$ cat config.mk
export PLATFORM = asap7
export DESIGN_NAME = deserializer
export DESIGN_NICKNAME = d
export VERILOG_FILES = /design/src/rtl/deserializer.sv
export SDC_FILE = /design/constraint.sdc
export NUM_CORES = 1
export LEC_CHECK = 0
export ABC_AREA = 1
export BUFFER_PORTS_ARGS = -buffer_cell BUFx4_ASAP7_75t_R
export CORE_UTILIZATION = 61
export CORNER = TC
export DETAILED_ROUTE_END_ITERATION = 16
export HOLD_SLACK_MARGIN = 2.0
export PLACE_DENSITY = 0.87
export SYNTH_ARGS = -nofsm -noshare
export SYNTH_HDL_FRONTEND = slang
export SYNTH_SLANG_ARGS = --single-unit
$ cat constraint.sdc
# times in ps, capacitances in fF
create_clock -name clk -period 350 [get_ports clk]
set_clock_uncertainty 20 [all_clocks]
set_input_delay 17.5 -clock clk [delete_from_list [all_inputs] [get_ports clk]]
set_output_delay 17.5 -clock clk [all_outputs]
set_load 3 [all_outputs]
$ cat src/rtl/deserializer.sv
// Packs N_SAMPLES serial words from a val/rdy stream into one parallel frame.
// The frame is then held on a val/rdy output until the consumer takes it.
`timescale 1ns/1ps
module deserializer #(
    parameter int unsigned BIT_WIDTH = 32,
    parameter int unsigned N_SAMPLES = 8,
    localparam int unsigned CNT_W    = $clog2(N_SAMPLES)
) (
    input  logic                 clk,
    input  logic                 reset,
    input  logic [BIT_WIDTH-1:0] recv_msg,
    input  logic                 recv_val,
    output logic                 recv_rdy,
    output logic [BIT_WIDTH-1:0] send_msg [N_SAMPLES-1:0],
    output logic                 send_val,
    input  logic                 send_rdy,
    output logic [CNT_W-1:0]     count
);

    localparam logic [CNT_W-1:0] LAST_IDX = CNT_W'(N_SAMPLES - 1);

    typedef enum logic {
        COLLECT = 1'b0,
        HOLD    = 1'b1
    } state_e;

    state_e               state_q, state_d;
    logic [CNT_W-1:0]     count_q, count_d;
    logic [BIT_WIDTH-1:0] frame_q [N_SAMPLES-1:0];
    logic [BIT_WIDTH-1:0] frame_d [N_SAMPLES-1:0];
    logic                 recv_xfer;
    logic                 send_xfer;

    assign recv_xfer = (state_q == COLLECT) && recv_val;
    assign send_xfer = (state_q == HOLD) && send_rdy;

    // Next-state, counter and per-slot write enables
    always_comb begin
        state_d = state_q;
        count_d = count_q;
        frame_d = frame_q;
        for (int unsigned i = 0; i < N_SAMPLES; i++) begin
            if (recv_xfer && (count_q == CNT_W'(i))) begin
                frame_d[i] = recv_msg;
            end
        end
        case (state_q)
            COLLECT: begin
                if (recv_xfer) begin
                    if (count_q == LAST_IDX) begin
                        // explicit wrap so non-power-of-two frame sizes work
                        count_d = '0;
                        state_d = HOLD;
                    end else begin
                        count_d = count_q + CNT_W'(1);
                    end
                end
            end
            HOLD: begin
                if (send_xfer) begin
                    state_d = COLLECT;
                end
            end
            default: state_d = COLLECT;
        endcase
    end

    always_ff @(posedge clk) begin
        if (reset) begin
            state_q <= COLLECT;
            count_q <= '0;
            for (int unsigned i = 0; i < N_SAMPLES; i++) begin
                frame_q[i] <= '0;
            end
        end else begin
            state_q <= state_d;
            count_q <= count_d;
            frame_q <= frame_d;
        end
    end

    // Handshake outputs decode the state register only
    assign recv_rdy = (state_q == COLLECT);
    assign send_val = (state_q == HOLD);
    assign count    = count_q;
    assign send_msg = frame_q;

endmodule
After elaboration in Yosys (flattened, before gate mapping):

Cells that the tools add are included.

* register bits: 260
* input bits: 36
* logic and storage cells: 36

* $add $sub $neg: 1
* eq/ne operators: 7
* mux-type cells: 5
* bitwise gates (word level): 1
* reduce and logical (&&, ||, !) cells: 12

Operator list (number)
* $eq 3x3->1 const B: 4
* $logic_and 1x1->1: 10
* $eq 3x2->1 const B: 2
* $add 3x1->3 const B: 1
* $eq 3x1->1 const B: 1
* $logic_not 3->1: 1
* $mux 1: 3
* $mux 3: 1
* $pmux 1 s2: 1
* $reduce_and 2->1: 1
* $not 1->1: 1

Longest topological paths before layout:

Gate-level depths: netlist of run 1.

* word-level depth: 4
* gate-level depth with buffers: 7

Worst setup path after synthesis of run 1:

OpenSTA, ideal clock, no wires.

* path kind: register -> register
* start point: register state_q, in the netlist send_val
* end point: register frame_q (netlist bit send_msg[0])
* data arrival time: 216.9 ps
* data required time: 308.5 ps
* slack: 91.7 ps
* stages on the path, launching flop included: 6
* clock period less this slack: 258.3 ps
* path through: DFFHQNx1 NAND3x1 BUFx3 BUFx2 OAI21x1 AOI21x1

* cells in the longest elaborated chain, start to end: 3

RTL lines
* from (decl): line 27 `state_e state_q, state_d;`
* from (signal assigned): line 76 `state_q <= state_d;`
* $not 1->1 (no line)
* $logic_and 1x1->1: line 34 `assign recv_xfer = (state_q == COLLECT) && recv_val;`
* $logic_and 1x1->1: line 43 `if (recv_xfer && (count_q == CNT_W'(i))) begin`
* to (signal assigned): line 78 `frame_q <= frame_d;`
* to (decl): line 29 `logic [BIT_WIDTH-1:0] frame_q [N_SAMPLES-1:0];`

No other way between the ends.
A chain may end at the register's enable or synchronous reset.

Worst setup path in the final report of run 1:

* start point: register count_q[0], in the netlist count[0]
* end point: register frame_q (netlist bit send_msg[159])

* cells in the longest elaborated chain, start to end: 2

RTL lines
* from (decl): line 28 `logic [CNT_W-1:0] count_q, count_d;`
* from (signal assigned): line 77 `count_q <= count_d;`
* $eq 3x3->1: line 43
* $logic_and 1x1->1: line 43

No other way between the ends.

==> flow_summary.toml, run 1 <==
[detailed_routing]
dr.pass1.iters = 4
drt-total-wl_um = 5276
vias_per_cell = 7.640
wl_m2_um = 1628
drc_errors = 0
vias = 15400
wl_m4_um = 714
wl_m3_um = 2723
drtIter0Drc = 293
wl_per_cell_um = 2.618
final_antenna_net_count = 0

[sta]
min_period_over_period_pct = 111.8
holdWs_ps = 8.453
fmax_ghz = 2.556
slew_viol_final = 0
worstMarginPinSlew_ps = 291.2
setup_viol = 27
fin_ws_ps = -41.28
tns_ps = -390.4
fin_crit_ps = 391.3
rsz0062_at_grt = "no"
slew_headroom_pct = 8.997
hold_viol = 0

[logic_synthesis]
synth_area_sq_um = 206.9
synth_seq_cells = 260
synth_nets = 1521
avgSynthCellArea_sq_um = 0.1394
yosysWarnings = 1
netlist_instances = 1485
synth_top_cell_by_area = "DFFHQNx1"
yosys-top-cells-area = "DFFHQNx1, NAND3x1, AOI21x1, OAI21x1, INVx1"
ys_types = 21
synth.top_cell.area_share_pct = 36.64
seq_area_frac_synth_pct = 36.64

[global_route]
grt_pass1_vias = 13930
grt_pass1_wl_um = 7824
gr-total-overflow = 0
grtUsageTotal_pct = 15.03
grt_start_max_net_pins = 85

[power_and_ir_drop]
power.density_nw_per_um2 = 7868
p_int_mw = 1.422
power_frac_clock_pct = 37.2
p_leak_nw = 252.0
comb_power_share_pct = 16.8
power.total_mw = 1.985
switching_share_pct = 28.36
p_switching_uw = 562.8
ir_drop_uv = 3816
seq_power_share_pct = 46.0

[placed_design]
placed_area_sq_um = 232.1
dp_slack_ps = 50.06
place_inst = 1793
io_buffers = 296
dp_hpwl_um = 3327
gp_congestion = 0.5616

[cts]
path_clk_slew_ps = 17
root_buffer = "BUFx4"
cts_sinks = 260
h-tree-depth = 1
clkLatencyLatePin_ps = 102
cts_buffer_depth = 3
cts_setup_buffers = 0
cts_buffers = 31
hold_buffers = 165
cts_tree = "done"

[critical_path]
crit_top_cell = "BUFx2"
reg2reg_to = "send_msg[159]$_SDFFE_PP0P_"
critPathMaxFanout = 64
crit_family = "simple AND/OR/NAND/NOR gates"
worst_ep_arrival_time_ps = 471
rrSetupSlack_ps = -41
r2r_start = "count[0]$_SDFFE_PP0P_"
slowest_delay_ps = 86
cpMaxStageDelayCell = "DFFHQNx1"
worstPathRequired_ps = 430
path_cells = "AND2x4 -> BUFx6f -> NAND3x1 -> BUFx2 -> AOI21x1 -> BUFx2"
ff2ff_path_depth = 6
start_kind = "flip-flop"
endpoint_kind = "flip-flop"
worstPathBufferInverterCount = 3
crit_type = "flip-flop to flip-flop"

[floorplan]
dieWidth_um = 20.42
coreArea_sq_um = 332.1
initial_core_util_pct = 62.31
row_count = 67
die_area_sq_um = 416.9
ios = 297
die_h_um = 20.42

[outcome]
violations = "negative setup slack"
outcome = "finished, violations left"

[cells_and_area]
area_growth_pct = 21.90
nNetsFinal = 1893
stdcell_area_sq_um = 252.3
post-route-util_pct = 75.95
stdcell_count = 2015
drive_above_1_share_pct = 30.94
n_antenna_cell = 0

[job]
max_cap_violations = 0

[hold_path]
hold_path_end = "send_msg[73]$_SDFFE_PP0P_"
hold_path_class = "input port to flip-flop"
min_from = "recv_msg[9]"
holdPathStages = 6
-- sequential cells by signal, summed over array words and instances, names as in the netlist --
name / flops
count: 3
send_msg: 256
send_val: 1
-- cells in the mapped netlist, drive strengths merged --
library cell and number:
NOR2 6, AND2 1, OAI21 256, INV 266, BUF 171, OR2 1, DFFHQN 260, NAND3 258
OA21 1, AND3 1, NAND2 5, AOI21 258, AO21 1
-- worst min-delay path, cell delays in order --
cell	delay, ps
BUFx2	15
BUFx2	17
BUFx4	24
BUFx2	35
NAND3x1	25
AOI21x1	10
-- power by group through the flow --
stage / registers [mW] / logic [mW] / clock network, mW
2_1_floorplan: 0.942 / 0.251 / 0
3_3_place_gp: 0.943 / 0.300 / 0
3_5_place_dp: 0.943 / 0.302 / 0
4_1_cts: 0.914 / 0.330 / 0.735
5_1_grt: 0.912 / 0.343 / 0.767
6_report: 0.913 / 0.334 / 0.738
-- area by class of cell --
| class | instances | area [sq um] |
|---|---|---|
| Clock buffer | 56 | 7.990 |
| Inverter | 266 | 11.85 |
| Multi-Input combinational cell | 788 | 103.1 |
| Tap cell | 134 | 3.907 |
| Clock inverter | 1 | 0.07290 |
| Fill cell | 1375 | 79.87 |
| Sequential cell | 260 | 75.82 |
| Timing Repair Buffer | 510 | 49.53 |
-- routing by layer --
layer  GRT usage, %  vias up
M2            32.30     8409
M5            3.328        2
M4            4.421      249
M3            32.66     1176
M6                0        0
M7                0        -
M1                -     5559
-- worst max-delay path by stage --
stage	startpoint	depth (start not counted)	to	slack [ps]
6_report	count[0]$_SDFFE_PP0P_	6	send_msg[159]$_SDFFE_PP0P_	-41
5_1_grt	count[0]$_SDFFE_PP0P_	6	send_msg[159]$_SDFFE_PP0P_	8
4_1_cts	count[0]$_SDFFE_PP0P_	6	send_msg[129]$_SDFFE_PP0P_	24
3_5_place_dp	count[0]$_SDFFE_PP0P_	5	count[2]$_SDFFE_PP0P_	50
3_3_place_gp	count[0]$_SDFFE_PP0P_	5	count[2]$_SDFFE_PP0P_	52
2_1_floorplan	send_val$_SDFF_PP0_	5	send_msg[0]$_SDFFE_PP0P_	92
-- cells in the final DEF (no fill, tap or decap), drive strengths merged --
master  count
INV       267
NAND2       5
NAND3     258
OAI21     256
AO21        1
BUF       566
OA21        1
AOI21     258
NOR2        6
DFFHQN    260
AND2        1
AND3        1
OR2         1
-- kinds of logic after synthesis --
kind of cell,synth area share (%)
buffers and inverters,13.55
AND/OR/NAND/NOR,20.76
AO/OA/AOI/OAI,29.06
flip-flops,36.64
Note: power is estimated with default switching activity, not from simulation.
==> inputs of run 2 (changes only) <==
Settings changed: GPL_TIMING_DRIVEN set to 0.
==> run 2 against run 1 <==
The flow now finishes without violations. Hold slack got worse by 2.3 ps. Final area rose by 2.5%. Critical endpoint is now send_msg[38]$_SDFFE_PP0P_. Fmax rose by 25%. First-iteration DRC count fell by 25%. Die area did not move. Largest cell class unchanged.
==> flow_summary.toml, run 2 (synthesis gave the netlist of run 1 again) <==
[critical_path]
critPathMaxFanout = 10
crit_type = "flip-flop to flip-flop"
worstPathRequired_ps = 426
worst_ep_arrival_time_ps = 390
ff2ff_path_depth = 8
start_kind = "flip-flop"
endpoint_kind = "flip-flop"

[detailed_routing]
wl_m4_um = 739
vias_per_cell = 7.492
drt-total-wl_um = 5614
wl_per_cell_um = 2.648
final_antenna_net_count = 0
dr.pass1.iters = 6
drc_errors = 0
wl_m2_um = 1827
drtIter0Drc = 220
vias = 15880
topRoutingLayerUsed = "M6"
wl_m3_um = 2790

[cells_and_area]
layout_common_cells = "BUFx2, BUFx4, DFFHQNx1, INVx1"
nNetsFinal = 2001
drive_above_1_share_pct = 34.59
n_antenna_cell = 0
largest_reg_flops = 256
layout_commonest_cell = "BUFx2"
area_growth_pct = 24.98
post-route-util_pct = 77.88

[cts]
cts_sinks = 260
clkLatencyLatePin_ps = 102
post_cts_resized = 0
cts_buffers = 31
cts_buffer_depth = 3
cts_tree = "done"
root_buffer = "BUFx4"
h-tree-depth = 1
path_clk_slew_ps = 16

[global_route]
grtUsageTotal_pct = 15.99
grt_pass1_vias = 14470
grt_pass1_wl_um = 8178
grt_start_max_net_pins = 15
gr-total-overflow = 0

[sta]
slew_headroom_pct = 72.49
rsz0062_at_grt = "no"
fin_ws_ps = 36.90
hold_viol = 0
fmax_ghz = 3.194
slew_viol_final = 0
fin_crit_ps = 313.1
holdWs_ps = 6.194
min_period_over_period_pct = 89.46
setup_viol = 0
worstMarginPinSlew_ps = 88.05
tns_ps = 0

[floorplan]
initial_core_util_pct = 62.31
die_h_um = 20.42
dieWidth_um = 20.42
coreArea_sq_um = 332.1
die_area_sq_um = 416.9
ios = 297
row_count = 67

[placed_design]
dp_hpwl_um = 3847
io_buffers = 263
dp_slack_ps = 73.21
gp_congestion = 0.5860

[hold_path]
holdPathStages = 6
hold_path_class = "input port to flip-flop"

[power_and_ir_drop]
power_frac_clock_pct = 35.9
p_switching_uw = 563.3
p_int_mw = 1.410
power.density_nw_per_um2 = 7630
ir_drop_uv = 3143
comb_power_share_pct = 17.9
p_leak_nw = 259.9
power.total_mw = 1.974
switching_share_pct = 28.54
seq_power_share_pct = 46.2

[outcome]
outcome = "complete, no violations"

[job]
max_cap_violations = 0
==> run 2: cell count changes in the layout (fill, tap and decap cells not counted), sizes merged <==
cell / delta
BUF: +106
INV: -1
==> run 2: power by group through the flow <==
stage,sequential [mW],clock [mW],combinational [mW]
after global placement,0.942,0,0.318
after CTS,0.913,0.703,0.348
after detailed placement,0.942,0,0.320
final,0.913,0.708,0.353
after global routing,0.912,0.733,0.362
after floorplan,0.942,0,0.251
==> run 2: path summary, 6_finish.rpt <==
kind              slack (ps)                         end                       start
setup / recovery          37   send_msg[38]$_SDFFE_PP0P_         send_val$_SDFF_PP0_
hold / removal             6   send_msg[35]$_SDFFE_PP0P_                 recv_msg[3]
setup reg to reg          37   send_msg[38]$_SDFFE_PP0P_         send_val$_SDFF_PP0_
hold reg to reg           43  send_msg[217]$_SDFFE_PP0P_  send_msg[217]$_SDFFE_PP0P_
==> run 2: cell type report <==
type | instances | area (sq um)
repair buffers | 447 | 40.26
plain buffers | 171 | 16.20
well taps | 134 | 3.907
flip-flops and latches | 260 | 75.82
fillers | 1460 | 73.48
inverters | 266 | 11.84
clock buffers | 54 | 7.538
multi-input cells | 788 | 103.1
==> run 2: layer usage <==
layer / vias to the layer above / track usage, %
M1: 5772 / -
M2: 8684 / 35.16
M3: 1163 / 33.71
M4: 261 / 4.544
M5: 2 / 4.187
M6: 0 / 0
M7: - / 0
==> run 2: stage by stage <==
| stage | cells | cell area [sq um] |
|---|---|---|
| floorplan | 1485 | 206.9 |
| global placement | 1882 | 237.7 |
| detailed placement | 1882 | 237.7 |
| CTS | 2118 | 258.5 |
| global route | 2120 | 258.6 |
| finish | 2120 | 258.6 |
==> run 2: what timing repair did <==
item	4_1_cts	5_1_grt
endpoints found under the hold margin	260	3
setup buffers	0	0
hold buffers	182	2
==> run 2: critical path, cell delays in order, from the launching register on <==
cell      delay, ps
DFFHQNx1         79
NAND2x2          38
NOR2x1           26
BUFx6f           32
BUFx6f           32
NAND3x1          17
BUFx2            24
AOI21x1           9
BUFx2            23
==> inputs of run 3 (changes only) <==
Settings changed: CORE_MARGIN set to 1.2.
==> run 3 against run 2 <==
Utilization fell by 0.76 points. Total power is 3.0% higher. Register-to-register slack gained 11 ps.
==> flow_summary.toml, run 3 (synthesis gave the netlist of run 1 again) <==
[detailed_routing]
final_antenna_net_count = 0
drc_errors = 0
dr.pass1.iters = 6
vias_per_cell = 7.483
vias = 15540
wl_per_cell_um = 2.648
drt-total-wl_um = 5500
drtIter0Drc = 238

[cts]
root_buffer = "BUFx4"
h-tree-depth = 2
cts_buffers = 34
cts_sinks = 260
cts_tree = "done"
post_cts_resized = 0
path_clk_slew_ps = 15
cts_buffer_depth = 3
cts_setup_buffers = 0
clkLatencyLatePin_ps = 92

[power_and_ir_drop]
ir_drop_uv = 2820
p_leak_nw = 256.3
power.density_nw_per_um2 = 7938

[placed_design]
dp_hpwl_um = 3887
io_buffers = 263
gp_congestion = 0.5912
dp_slack_ps = 68.09

[critical_path]
endpoint_kind = "flip-flop"
reg2reg_to = "send_msg[63]$_SDFFE_PP0P_"
r2r_start = "send_val$_SDFF_PP0_"
worst_ep_arrival_time_ps = 369
critPathMaxFanout = 10
worstPathRequired_ps = 417
rrSetupSlack_ps = 48
ff2ff_path_depth = 8
crit_type = "flip-flop to flip-flop"
start_kind = "flip-flop"

[sta]
slew_viol_final = 0
tns_ps = 0
fin_ws_ps = 48.19
setup_viol = 0
slew_headroom_pct = 72.83
min_period_over_period_pct = 86.23
worstMarginPinSlew_ps = 86.93
fin_crit_ps = 301.8
hold_viol = 0
fmax_ghz = 3.313
rsz0062_at_grt = "no"

[floorplan]
dieWidth_um = 20.82
die_area_sq_um = 433.4
initial_core_util_pct = 62.31
row_count = 67
coreArea_sq_um = 332.1
ios = 297
die_h_um = 20.82

[cells_and_area]
n_antenna_cell = 0
largest_reg_flops = 256
layout_commonest_cell = "BUFx4"
layout_common_cells = "BUFx4, DFFHQNx1, INVx1, NAND3x1, AOI21x1"
nNetsFinal = 1954
drive_above_1_share_pct = 33.14
area_growth_pct = 23.76

[global_route]
grt_start_max_net_pins = 12
grtUsageTotal_pct = 15.14
grt_pass1_vias = 14020
grt_pass1_wl_um = 8153
gr-total-overflow = 0

[hold_path]
hold_path_class = "input port to flip-flop"
hold_path_end = "send_msg[77]$_SDFFE_PP0P_"
holdPathStages = 5
min_from = "recv_msg[13]"

[outcome]
outcome = "complete, no violations"

[job]
max_cap_violations = 0
==> run 3: cell type report <==
cell class              count  area, sq um
well taps                 134        3.907
inverters                 266        11.84
flip-flops and latches    260        75.82
plain buffers             171        16.20
clock inverters             1       0.1166
clock buffers              60        8.529
fillers                  1465        76.02
multi-input cells         788        103.1
repair buffers            397        36.61
==> run 3: worst max-delay path: stages, from the launching register on <==
cell      delay, ps
DFFHQNx1         79
NAND2x2          40
NOR2x1           26
BUFx6f           31
BUFx6f           31
NAND3x1          15
BUFx2            22
AOI21x1           9
BUFx2            22
==> run 3: timing repair <==
item,4_1_cts,5_1_grt
hold buffers,134,0
endpoints found under the setup margin,0,0
hold endpoints to repair,260,0
==> run 3: how the worst max path moves through the flow <==
stage,from,to,slack (ps)
2_1_floorplan,send_val$_SDFF_PP0_,send_msg[0]$_SDFFE_PP0P_,92
5_1_grt,send_val$_SDFF_PP0_,send_msg[63]$_SDFFE_PP0P_,42
3_3_place_gp,send_val$_SDFF_PP0_,send_msg[93]$_SDFFE_PP0P_,72
6_report,send_val$_SDFF_PP0_,send_msg[63]$_SDFFE_PP0P_,48
4_1_cts,send_val$_SDFF_PP0_,send_msg[63]$_SDFFE_PP0P_,53
3_5_place_dp,send_val$_SDFF_PP0_,send_msg[32]$_SDFFE_PP0P_,68
==> run 3: power breakdown <==
group	switching (mW)	total [mW]	leakage (nW)	internal [mW]
logic	0.239	0.345	188	0.106
clock network	0.328	0.774	11.2	0.446
registers	0.00539	0.914	57.1	0.908
==> run 3: metal layers <==
layer / wire length [um] / global-route usage (%)
M2: 1789 / 33.17
M3: 2743 / 32.10
M4: 740 / 4.694
M5: 221 / 3.339
M6: 4 / 0
M7: 0 / 0
==> run 3: metrics by stage <==
step                cell area, sq um  utilization, %  hold WS, ps  instances  power (mW)
detailed placement             237.7           71.57        35.89       1882       1.263
floorplan                      206.9               -        11.82       1485       1.193
CTS                            256.1           77.11        3.928       2077       2.025
global route                   256.1           77.11        4.238       2077       2.065
global placement               237.7           71.57        34.08       1882       1.260
finish                         256.1           77.11        4.770       2077       2.033
